[config.mk]
export PLATFORM = ihp-sg13g2
export DESIGN_NAME = rf_access_ctrl
export DESIGN_NICKNAME = d
export VERILOG_FILES = /design/src/rtl/rf_ctrl_pkg.sv /design/src/rtl/rf_access_ctrl_arb.sv /design/src/rtl/rf_access_ctrl.sv
export SDC_FILE = /design/constraint.sdc
export NUM_CORES = 1
export LEC_CHECK = 0
export ABC_AREA = 1
export BUFFER_PORTS_ARGS = -buffer_cell sg13g2_buf_4
export CORE_UTILIZATION = 43
export CTS_CLUSTER_DIAMETER = 200
export DETAILED_ROUTE_END_ITERATION = 6
export PLACE_DENSITY = 0.92
export SLEW_MARGIN = 5
export SYNTH_ARGS = -nofsm -noshare
export SYNTH_HDL_FRONTEND = slang
export SYNTH_HIERARCHICAL = 1
export SYNTH_SLANG_ARGS = --single-unit
[constraint.sdc]
create_clock -name Clk -period 1.3 [get_ports Clk]
set_input_delay 0.13 -clock Clk [delete_from_list [all_inputs] [get_ports Clk]]
set_output_delay 0.13 -clock Clk [all_outputs]
set_load 0.02 [all_outputs]
[src/rtl/rf_ctrl_pkg.sv]
// Shared constants and types for the register-file access controller.
// Geometry of the 16x16 file, controller states and the default sink register.
package rf_ctrl_pkg;

    localparam int RF_AW        = 4;
    localparam int RF_DW        = 16;
    localparam int RF_NREGS     = 16;
    localparam int SINK_REG_DEF = 15;

    typedef enum logic [1:0] {
        RUN,
        CLR,
        DONE
    } state_t;

endpackage

[src/rtl/rf_access_ctrl_arb.sv]
// N-way round-robin arbiter with enable.
// The pointer names the highest-priority requester; it advances past each grant.
module rr_arbiter #(
    parameter int N = 2
) (
    input  logic         i_clk,
    input  logic         i_rst,
    input  logic [N-1:0] i_req,
    input  logic         i_en,
    output logic [N-1:0] o_gnt
);

    logic [1:0] r_ptr;
    logic [1:0] w_nxt;
    logic [2:0] w_best;

    // Distance of requester j above the pointer, with wrap.
    function automatic logic [2:0] f_dist(input int j, input logic [1:0] p);
        int d;
        d = j - int'(p);
        if (d < 0) d = d + N;
        return 3'(d);
    endfunction

    // Pick the requesting index closest above the pointer.
    always_comb begin
        o_gnt  = '0;
        w_nxt  = r_ptr;
        w_best = 3'd4;
        for (int j = 0; j < N; j++) begin
            if (i_en && i_req[j] && (f_dist(j, r_ptr) < w_best)) begin
                w_best   = f_dist(j, r_ptr);
                o_gnt    = '0;
                o_gnt[j] = 1'b1;
                w_nxt    = (j == N - 1) ? 2'd0 : 2'(j + 1);
            end
        end
    end

    // Pointer moves only when something is granted.
    always_ff @(posedge i_clk or posedge i_rst) begin
        if (i_rst) begin
            r_ptr <= 2'd0;
        end else if (|o_gnt) begin
            r_ptr <= w_nxt;
        end
    end

endmodule

[src/rtl/rf_access_ctrl.sv]
// Shares a 16x16 register file between N_REQ requesters, one transfer per clock.
// Runs the file's clear sequence after reset and on ClearReq.
module rf_access_ctrl
    import rf_ctrl_pkg::*;
#(
    parameter int N_REQ    = 2,
    parameter int SINK_REG = SINK_REG_DEF
) (
    input  logic                   Clk,
    input  logic                   Reset,
    input  logic [N_REQ-1:0]       ReqValid,
    output logic [N_REQ-1:0]       ReqReady,
    input  logic [4*N_REQ-1:0]     ReqAaddr,
    input  logic [4*N_REQ-1:0]     ReqBaddr,
    input  logic [4*N_REQ-1:0]     ReqCaddr,
    input  logic [N_REQ-1:0]       ReqWrEn,
    input  logic [16*N_REQ-1:0]    ReqC,
    output logic [N_REQ-1:0]       RspValid,
    output logic [RF_DW-1:0]       RspA,
    output logic [RF_DW-1:0]       RspB,
    input  logic                   ClearReq,
    output logic                   ClearDone,
    output logic [RF_AW-1:0]       RF_Aaddr,
    output logic [RF_AW-1:0]       RF_Baddr,
    output logic [RF_AW-1:0]       RF_Caddr,
    output logic [RF_DW-1:0]       RF_C,
    output logic                   RF_Load,
    output logic                   RF_Clear,
    input  logic [RF_DW-1:0]       RF_A,
    input  logic [RF_DW-1:0]       RF_B
);

    localparam logic [RF_AW-1:0] SINK_A = RF_AW'(SINK_REG);

    state_t             r_state;
    logic [N_REQ-1:0]   w_gnt;
    logic [N_REQ-1:0]   r_tag1;
    logic [N_REQ-1:0]   r_tag2;
    logic               w_en;
    logic [RF_AW-1:0]   w_aaddr;
    logic [RF_AW-1:0]   w_baddr;
    logic [RF_AW-1:0]   w_caddr;
    logic [RF_DW-1:0]   w_c;
    logic               w_we;

    // ClearReq wins over any request in the same cycle.
    assign w_en = (r_state == RUN) && !ClearReq;

    rr_arbiter #(
        .N(N_REQ)
    ) u_arb (
        .i_clk(Clk),
        .i_rst(Reset),
        .i_req(ReqValid),
        .i_en (w_en),
        .o_gnt(w_gnt)
    );

    assign ReqReady = w_gnt;
    assign RspValid = r_tag2;
    assign RspA     = RF_A;
    assign RspB     = RF_B;

    // Select the granted requester's transaction fields.
    always_comb begin
        w_aaddr = '0;
        w_baddr = '0;
        w_caddr = '0;
        w_c     = '0;
        w_we    = 1'b0;
        for (int i = 0; i < N_REQ; i++) begin
            if (w_gnt[i]) begin
                w_aaddr = ReqAaddr[RF_AW*i +: RF_AW];
                w_baddr = ReqBaddr[RF_AW*i +: RF_AW];
                w_caddr = ReqCaddr[RF_AW*i +: RF_AW];
                w_c     = ReqC[RF_DW*i +: RF_DW];
                w_we    = ReqWrEn[i];
            end
        end
    end

    // Clear sequencing and registered file-side outputs.
    always_ff @(posedge Clk or posedge Reset) begin
        if (Reset) begin
            r_state   <= CLR;
            RF_Aaddr  <= '0;
            RF_Baddr  <= '0;
            RF_Caddr  <= '0;
            RF_C      <= '0;
            RF_Load   <= 1'b0;
            RF_Clear  <= 1'b0;
            ClearDone <= 1'b0;
        end else begin
            ClearDone <= 1'b0;
            RF_Load   <= |w_gnt;
            if (|w_gnt) begin
                RF_Aaddr <= w_aaddr;
                RF_Baddr <= w_baddr;
                RF_Caddr <= w_we ? w_caddr : SINK_A;
                RF_C     <= w_we ? w_c : '0;
            end
            unique case (r_state)
                CLR: begin
                    r_state   <= DONE;
                    RF_Clear  <= 1'b1;
                    ClearDone <= 1'b1;
                end
                DONE: begin
                    r_state <= RUN;
                end
                RUN: begin
                    if (ClearReq) begin
                        r_state  <= CLR;
                        RF_Clear <= 1'b0;
                    end
                end
                default: begin
                    r_state <= CLR;
                end
            endcase
        end
    end

    // Two-stage tag pipeline: response strobe two cycles after grant.
    always_ff @(posedge Clk or posedge Reset) begin
        if (Reset) begin
            r_tag1 <= '0;
            r_tag2 <= '0;
        end else begin
            r_tag1 <= w_gnt;
            r_tag2 <= r_tag1;
        end
    end

endmodule

==> summary.json, run 1 <==
{
  "run_status": {"value": "completed"},
  "slew_viol_final": {"value": 0},
  "worst_path_max_delay_cell": {"value": "sg13g2_dfrbpq_2"},
  "power.leakage": {"value": 0.2106, "unit": "µW"},
  "synth_comb_area_leader": {"value": "simple AND/OR/NAND/NOR gates"},
  "final_routed_wire_length_divided_by_cell_count": {"value": 25.75, "unit": "µm"},
  "post_synth_and_or_nand_nor_area_fraction": {"value": 0.3425},
  "cp_cell_sequence": {"value": "inv_2 > nor3_2 > nand2_2 > nor2b_1 > nor2_2 > buf_8 > buf_1 > buf_8 > nand3_1 > nand2_1 > nand2_1 > nand2_1"},
  "cts_max_level": {"value": 3},
  "grt_antenna_before_repair": {"value": 0},
  "ys_seq_area_frac": {"value": 0.5138},
  "setup_total_negative_slack": {"value": 0, "unit": "ns"},
  "worst_slack": {"value": 0.07935, "unit": "ns"},
  "nNetsFinal": {"value": 453},
  "area_delta_synth_final": {"value": 45.52, "unit": "%"},
  "synth_ff_type": {"value": "sg13g2_dfrbpq_1"},
  "critPathBufInv": {"value": 4},
  "min_path_type": {"value": "input pin to flip-flop"},
  "synth_xor_xnor_area_share": {"value": 0},
  "layout.core_utilization": {"value": 0.6650},
  "netlist_top_cells_area": {"value": "sg13g2_dfrbpq_1, sg13g2_nand2_1, sg13g2_nand3_1"},
  "drive_gt1_frac": {"value": 0.3883},
  "first_iter_violations": {"value": 104},
  "cp.depth": {"value": 12},
  "floorplan.die.height": {"value": 126.8, "unit": "µm"},
  "hold_viol_final": {"value": 0},
  "fanout_violations": {"value": 0},
  "cts_tree": {"value": "built"},
  "post-route-period-util": {"value": 0.9390},
  "timing_worst_setup_path_type": {"value": "flip-flop to flip-flop"},
  "total_number_of_placement_rows": {"value": 23},
  "r2r_cells": {"value": 12},
  "clk_latency_worst_skew_pair": {"value": 0.22, "unit": "ns"},
  "remaining_drc_errors": {"value": 0},
  "cpLargestDelayFamily": {"value": "simple AND/OR/NAND/NOR gates"},
  "cts.reportedPaths.clkPinSlew": {"value": 0.04, "unit": "ns"},
  "power_per_cell_area": {"value": 757.8, "unit": "nW/µm²"},
  "layout_min_cycle_time": {"value": 1.221, "unit": "ns"},
  "synth_nets": {"value": 356},
  "drt-vias-per-instance": {"value": 5.212},
  "synth.area.mux_share": {"value": 0},
  "grt.overflow.total": {"value": 0},
  "netlist-cell-type-count": {"value": 18},
  "final-setup-viol-count": {"value": 0},
  "place.detailed.hpwl": {"value": 7603, "unit": "µm"},
  "floorplan.initialDensity": {"value": 0.4570},
  "req_time_crit_path": {"value": 1.40, "unit": "ns"},
  "layout_commonest_cell": {"value": "sg13g2_nand2_1"},
  "core-area": {"value": 7929, "unit": "µm²"},
  "slew_headroom": {"value": 0.9102},
  "grt_util_all_layers": {"value": 0.08135},
  "final_cell_mix": {"value": "sg13g2_nand2_1, sg13g2_buf_4, sg13g2_dfrbpq_1"},
  "wire_length_of_the_first_global_routing_pass": {"value": 13960, "unit": "µm"},
  "dp_cells": {"value": 343},
  "max_slew.worst_pin.slew": {"value": 0.2251, "unit": "ns"},
  "route.vias.total": {"value": 1866},
  "final_cell_count_no_fill": {"value": 358},
  "detailedPlace.worstSlack": {"value": -0.008727, "unit": "ns"},
  "critPathMostFrequentCell": {"value": "sg13g2_nand2_1"},
  "pre_antenna_drt_iters": {"value": 4},
  "max_stage_delay": {"value": 0.20, "unit": "ns"},
  "grt_start_max_net_pins": {"value": 9},
  "critical_path.max_fanout": {"value": 8},
  "portBuffers": {"value": 97},
  "yosysWarningCount": {"value": 4},
  "cp-end-kind": {"value": "flip-flop"},
  "cap_viol_max_count": {"value": 0},
  "clock_path_buffers": {"value": 2},
  "drtAntennaViolNets": {"value": 0},
  "post_synth_instance_area": {"value": 3623, "unit": "µm²"},
  "cts_inserted_buffers": {"value": 9},
  "postSynthAreaPerCell": {"value": 13.88, "unit": "µm²"},
  "ir_worst_vdd": {"value": 5.677, "unit": "mV"},
  "synth_top_area_cell": {"value": "sg13g2_dfrbpq_1"},
  "ports": {"value": 162},
  "arrival": {"value": 1.32, "unit": "ns"},
  "gp_congestion": {"value": 0.5635},
  "design_power_total": {"value": 3996, "unit": "µW"},
  "insertedDiodeCount": {"value": 0},
  "cts_hold_buffers": {"value": 0},
  "netlist_instances": {"value": 261},
  "start_kind": {"value": "flip-flop"},
  "postSynthRegisterBits": {"value": 38},
  "wl": {"value": 9219, "unit": "µm"},
  "taps": {"value": 0},
  "synth_largest_type_area_fraction": {"value": 0.5138},
  "whs_path_depth": {"value": 3},
  "first_global_vias": {"value": 2016},
  "die_area": {"value": 16080, "unit": "µm²"},
  "maxClockFrequency": {"value": 0.8192, "unit": "GHz"},
  "clkSinkCount": {"value": 38},
  "die-width": {"value": 126.8, "unit": "µm"},
  "cts_root_buf": {"value": "sg13g2_buf_4"},
  "fin_worst_skew": {"value": 0.006899, "unit": "ns"},
  "synth_compound_area_frac": {"value": 0.01753}
}
==> state kept, by name (all words and copies together) (netlist names), 2 cells and up <==
name,count
RF_Aaddr,4
r_state,2
RspValid,2
r_tag1,2
RF_Baddr,4
RF_C,16
RF_Caddr,4
==> cells by family (layout without fill, tap and decap cells) <==
logic type / Yosys count / in the layout
AO/OA/AOI/OAI: 7 / 7
buffers and inverters: 56 / 153
flip-flops: 38 / 38
AND/OR/NAND/NOR: 160 / 160
==> worst min-delay path, delay by kind of cell <==
kind	cells	cell delay [ns]
buffers and inverters	1	0.06
AND/OR/NAND/NOR	2	0.08
==> synthesized netlist by cell type, types with 2 or more instances <==
library cell / number
sg13g2_buf_1: 32
sg13g2_buf_8: 3
sg13g2_nand2_1: 113
sg13g2_inv_1: 11
sg13g2_buf_2: 8
sg13g2_dfrbpq_1: 38
sg13g2_nand3_1: 30
sg13g2_nor2_1: 7
sg13g2_o21ai_1: 2
sg13g2_a21oi_1: 5
sg13g2_nand2b_1: 4
sg13g2_nor2b_1: 2
==> worst paths after layout <==
path / slack, ns / to / start
max in group asynchronous: 0.69 / RF_C[10] / Reset
min in group asynchronous: 0.10 / u_arb/r_ptr[0] / Reset
worst max-delay path: 0.08 / RF_C[1] / r_state[0]
worst min-delay path: 0.09 / RF_Aaddr[3] / ReqAaddr[3]
worst max register to register: 0.08 / RF_C[1] / r_state[0]
worst min register to register: 0.20 / RspValid[0] / r_tag1[0]
==> per-layer routing <==
| metal | share of wire | GRT usage | routed length [µm] |
|---|---|---|---|
| Metal2 | 0.52 | 0.1977 | 4826 |
| Metal3 | 0.45 | 0.1308 | 4160 |
| Metal4 | 0.025 | 0.005343 | 231 |
| Metal5 | 0 | 0 | 0 |
==> repair_timing <==
action,CTS,global route
cloned,0,0
resized for setup,2,15
setup buffers,0,4
setup endpoints to repair,15,28
pin swaps,0,2
endpoints found under the hold margin,0,0
==> per-stage QoR <==
stage / hold WS, ns / area (µm²)
after global routing: 0.06132 / 5273
after CTS: 0.07727 / 5160
after floorplan: 0.1836 / 3629
final: 0.08515 / 5273
after global placement: 0.1856 / 5002
after detailed placement: 0.1850 / 5002
==> area by class of cell <==
cell class | count | area, µm²
repair buffers | 130 | 1863
inverters | 12 | 68.95
flip-flops and latches | 38 | 1863
clock buffers | 9 | 130.6
fillers | 414 | 2656
multi-input cells | 167 | 1335
clock inverters | 2 | 10.89
==> power breakdown <==
part           internal (µW)  switching, µW  total [µW]
sequential              2050            128        2180
clock                    258            264         522
combinational            676            618        1290
No activity file was read; power rests on OpenSTA's default activity.
==> run 2, diff against run 1 <==
BUFFER_PORTS_ARGS = default   (was -buffer_cell sg13g2_buf_4)
CORE_UTILIZATION = 62   (was 43)
DONT_BUFFER_PORTS = 1   (was default)
PLACE_DENSITY = 0.91   (was 0.92)
SYNTH_HIERARCHICAL = default   (was 1)
==> run 2 against run 1 <==
- worst setup slack better by 0.024 ns
- synthesized cell count fell by 1.9%
- core utilization shrank 2.9 points
- critical path type is now flip-flop to output port
==> summary.json, run 2 <==
{
  "nNetsFinal": {"value": 347, "change": "-23%"},
  "combPwrFrac": {"value": 0.153, "change": "-0.171"},
  "largest_register_ff_count": {"value": 16, "change": "unchanged"},
  "floorplan.initialDensity": {"value": 0.6460, "change": "+0.1890"},
  "clock_path_buffers": {"value": 2, "change": "unchanged"},
  "clkSinkCount": {"value": 38, "change": "unchanged"},
  "post_synth_most_frequent_cells": {"value": "sg13g2_nand2_1, sg13g2_nand2_2, sg13g2_dfrbpq_1"},
  "layout_min_cycle_time": {"value": 1.197, "unit": "ns", "change": "-0.02370 ns"},
  "wl": {"value": 7011, "unit": "µm", "change": "-24%"},
  "power_per_cell_area": {"value": 898.7, "unit": "nW/µm²", "change": "+19%"},
  "cap_viol_max_count": {"value": 0, "change": "unchanged"},
  "r2r_cells": {"value": 9, "change": "-3"},
  "yosysWarningCount": {"value": 1, "change": "-3"},
  "remaining_drc_errors": {"value": 0, "change": "unchanged"},
  "hold_start": {"value": "ReqAaddr[0]"},
  "postSynthAreaPerCell": {"value": 14.83, "unit": "µm²", "change": "+6.9%"},
  "layout.core_utilization": {"value": 0.6358, "change": "-0.02919"},
  "synth_nets": {"value": 351, "change": "-1.4%"},
  "max_slew.worst_pin.slew": {"value": 0.2335, "unit": "ns", "change": "+0.008445 ns"},
  "fanout_violations": {"value": 0, "change": "unchanged"},
  "cts_root_buf": {"value": "sg13g2_buf_4"},
  "worst_path_max_delay_cell": {"value": "sg13g2_dfrbpq_1"},
  "whs_path_depth": {"value": 2, "change": "-1"},
  "route.vias.total": {"value": 1397, "change": "-25%"},
  "run_status": {"value": "completed"},
  "critPathMostFrequentCell": {"value": "sg13g2_buf_2"},
  "die_area": {"value": 12830, "unit": "µm²", "change": "-20%"},
  "timing_worst_setup_path_type": {"value": "flip-flop to output port"},
  "hold_viol_final": {"value": 0, "change": "unchanged"},
  "area_delta_synth_final": {"value": -1.577, "unit": "%"},
  "wire_length_of_the_first_global_routing_pass": {"value": 10240, "unit": "µm", "change": "-27%"},
  "drive_gt1_frac": {"value": 0.2698, "change": "-0.1184"},
  "crit-reg2reg-capture": {"value": "RF_Baddr[0]"},
  "grt_util_all_layers": {"value": 0.07726, "change": "-0.004096"},
  "total_number_of_placement_rows": {"value": 20, "change": "-13%"},
  "die-width": {"value": 113.3, "unit": "µm", "change": "-11%"},
  "share_seq_of_total_power": {"value": 0.696, "change": "+0.150"},
  "min_path_type": {"value": "input pin to flip-flop"},
  "first_global_vias": {"value": 1461, "change": "-28%"},
  "reg2reg_setup_slack": {"value": 0.16, "unit": "ns", "change": "+0.08 ns"},
  "core-area": {"value": 5879, "unit": "µm²", "change": "-26%"},
  "cts_inserted_buffers": {"value": 9, "change": "unchanged"},
  "slew_viol_final": {"value": 0, "change": "unchanged"},
  "synth_top_area_cell": {"value": "sg13g2_dfrbpq_1"},
  "ys_seq_area_frac": {"value": 0.4902, "change": "-0.02357"},
  "grt.overflow.total": {"value": 0, "change": "unchanged"},
  "drt-vias-per-instance": {"value": 5.544, "change": "+6.4%"},
  "place.detailed.hpwl": {"value": 5894, "unit": "µm", "change": "-22%"},
  "cts.reportedPaths.clkPinSlew": {"value": 0.04, "unit": "ns", "change": "about the same"},
  "cts_tree": {"value": "built"},
  "ir_worst_vdd": {"value": 12.74, "unit": "mV", "change": "+120%"},
  "insertedDiodeCount": {"value": 0, "change": "unchanged"},
  "start_kind": {"value": "flip-flop"},
  "r2r-start": {"value": "u_arb.r_ptr[0]"},
  "yosys.cell_count.top_type": {"value": "sg13g2_nand2_1"},
  "post_synth_instance_area": {"value": 3798, "unit": "µm²", "change": "+4.8%"},
  "maxClockFrequency": {"value": 0.8355, "unit": "GHz", "change": "+2.0%"},
  "rsz0062_at_grt": {"value": "no"},
  "netlist_top_cells_area": {"value": "sg13g2_dfrbpq_1, sg13g2_nand2_1, sg13g2_nand2_2"},
  "switching_share": {"value": 0.2573, "change": "+0.004547"},
  "req_time_crit_path": {"value": 1.17, "unit": "ns", "change": "-0.23 ns"},
  "gp_congestion": {"value": 0.5247, "change": "-6.9%"},
  "post-route-period-util": {"value": 0.9207, "change": "-0.01823"},
  "postSynthRegisterBits": {"value": 38, "change": "unchanged"},
  "final_routed_wire_length_divided_by_cell_count": {"value": 27.82, "unit": "µm", "change": "+8.0%"},
  "floorplan.die.height": {"value": 113.3, "unit": "µm", "change": "-11%"},
  "taps": {"value": 0, "change": "unchanged"},
  "hold-path-endpoint": {"value": "RF_Aaddr[0]"},
  "p_sw": {"value": 864.1, "unit": "µW", "change": "-14%"},
  "grt_start_max_net_pins": {"value": 9, "change": "unchanged"},
  "cts_max_level": {"value": 3, "change": "unchanged"},
  "netlist-cell-type-count": {"value": 18, "change": "unchanged"},
  "pwr-share-clk": {"value": 0.151, "change": "+0.020"},
  "cellInternalPower": {"value": 2495, "unit": "µW", "change": "-16%"},
  "layout_commonest_cell": {"value": "sg13g2_nand2_1"},
  "cp_cell_sequence": {"value": "inv_4 > a21oi_2 > nand2_2 > inv_8 > buf_2 > buf_4 > buf_2"},
  "arrival": {"value": 1.07, "unit": "ns", "change": "-0.25 ns"},
  "filler_cell_count": {"value": 308, "change": "-26%"},
  "grt_antenna_before_repair": {"value": 0, "change": "unchanged"},
  "slew_headroom": {"value": 0.9069, "change": "-0.003368"},
  "clk_latency_worst_skew_pair": {"value": 0.22, "unit": "ns", "change": "about the same"},
  "drtAntennaViolNets": {"value": 0, "change": "unchanged"},
  "synth_largest_type_area_fraction": {"value": 0.4902, "change": "-0.02357"},
  "registers.top_by_ff_count": {"value": "RF_C"},
  "netlist_instances": {"value": 256, "change": "-1.9%"},
  "final_cell_mix": {"value": "sg13g2_nand2_1, sg13g2_nand2_2, sg13g2_dfrbpq_1"},
  "first_iter_violations": {"value": 42, "change": "-60%"},
  "setup_total_negative_slack": {"value": 0, "unit": "ns", "change": "unchanged"},
  "critical_path.max_fanout": {"value": 7, "change": "-1"},
  "ports": {"value": 162, "change": "unchanged"},
  "cp-end-kind": {"value": "output port"},
  "portBuffers": {"value": 0, "change": "-100%"},
  "fin_worst_skew": {"value": 0.003662, "unit": "ns", "change": "-0.003237 ns"},
  "pre_antenna_drt_iters": {"value": 4, "change": "unchanged"},
  "final-setup-viol-count": {"value": 0, "change": "unchanged"},
  "max_stage_delay": {"value": 0.20, "unit": "ns", "change": "about the same"},
  "cts_hold_buffers": {"value": 0, "change": "unchanged"},
  "power.leakage": {"value": 0.1531, "unit": "µW", "change": "-27%"},
  "synth_ff_type": {"value": "sg13g2_dfrbpq_1"}
}
## run 2: changes by cell type in the layout (fill, tap and decap cells not counted), moves of 3 or more
cell	delta
sg13g2_nand2_2	+34
sg13g2_nor3_1	+4
sg13g2_nand3_1	-21
sg13g2_buf_1	+4
sg13g2_a21oi_2	+4
sg13g2_nor2b_1	+3
sg13g2_nand2b_1	-4
sg13g2_buf_8	-11
sg13g2_a21oi_1	-3
sg13g2_buf_4	-97
sg13g2_nor2_1	+4
sg13g2_nand2_1	-22
## run 2: worst max path at each step
| stage | startpoint | to | depth (start not counted) |
|---|---|---|---|
| 5_1_grt | r_state[1] | ReqReady[1] | 8 |
| 2_1_floorplan | Reset | ClearDone | 1 |
| 6_report | u_arb.r_ptr[0] | ReqReady[1] | 7 |
| 3_5_place_dp | u_arb.r_ptr[0] | ReqReady[1] | 7 |
| 3_3_place_gp | u_arb.r_ptr[0] | ReqReady[1] | 7 |
| 4_1_cts | u_arb.r_ptr[0] | ReqReady[1] | 7 |
## run 2: layer usage
| metal | track usage | vias up | routed length (µm) |
|---|---|---|---|
| Metal4 | 0.003785 | 0 | 97 |
| Metal3 | 0.1158 | 29 | 3060 |
| Metal1 | - | 768 | - |
| Metal2 | 0.2002 | 600 | 3853 |
| Metal5 | 0 | - | 0 |
## run 2: power groups by stage
stage | Sequential, µW | Combinational, µW | Clock, µW
after floorplan | 2300 | 510 | 0
after global placement | 2360 | 484 | 0
after detailed placement | 2370 | 498 | 0
after CTS | 2350 | 504 | 521
after global routing | 2380 | 586 | 554
final | 2340 | 513 | 507
## run 2: layout make-up
| class | instances | area (µm²) | share of cell area |
|---|---|---|---|
| inverter | 13 | 96.16 | 0.02573 |
| multi-input combinational | 164 | 1413 | 0.3782 |
| sequential | 38 | 1862 | 0.4981 |
| timing repair buffer | 26 | 225.0 | 0.06019 |
| clock buffer | 9 | 130.6 | 0.03495 |
| clock inverter | 2 | 10.89 | 0.002913 |
## run 2: kinds of logic (layout without fill, tap and decap cells)
group                  Yosys count  after routing  share of synthesized area
flip-flops                      38             38                     0.4902
buffers and inverters           54             50                     0.1376
AND/OR/NAND/NOR                156            156                     0.3459
AO/OA/AOI/OAI                    8              8                    0.02628
## run 2: critical path: cells and delay by family, from the launching register on
family | cells | cell delay, ns
DFF | 1 | 0.20
and+or+nand+nor | 1 | 0.13
AOI/OAI and AO/OA | 1 | 0.12
buffers and inverters | 5 | 0.38
## run 2: stage by stage
| step | cell area (µm²) | hold slack (ns) | power (µW) | worst slack, ns | std cells |
|---|---|---|---|---|---|
| 3_3_place_gp | 3547 | 0.1840 | 2845 | 0.1902 | 236 |
| 6_report | 3738 | 0.03427 | 3359 | 0.1030 | 252 |
| 4_1_cts | 3700 | 0.02727 | 3379 | 0.01761 | 248 |
| 3_5_place_dp | 3547 | 0.1883 | 2870 | 0.1408 | 236 |
| 5_1_grt | 3738 | 0.01847 | 3515 | 0.01518 | 252 |
| 2_1_floorplan | 3798 | 0.1836 | 2810 | 0.3013 | 256 |
## run 2: timing repair
item / CTS / global route
setup endpoints to repair: 1 / 8
resized for setup: 2 / 3
setup buffers: 1 / 4
pin swaps: 1 / 2
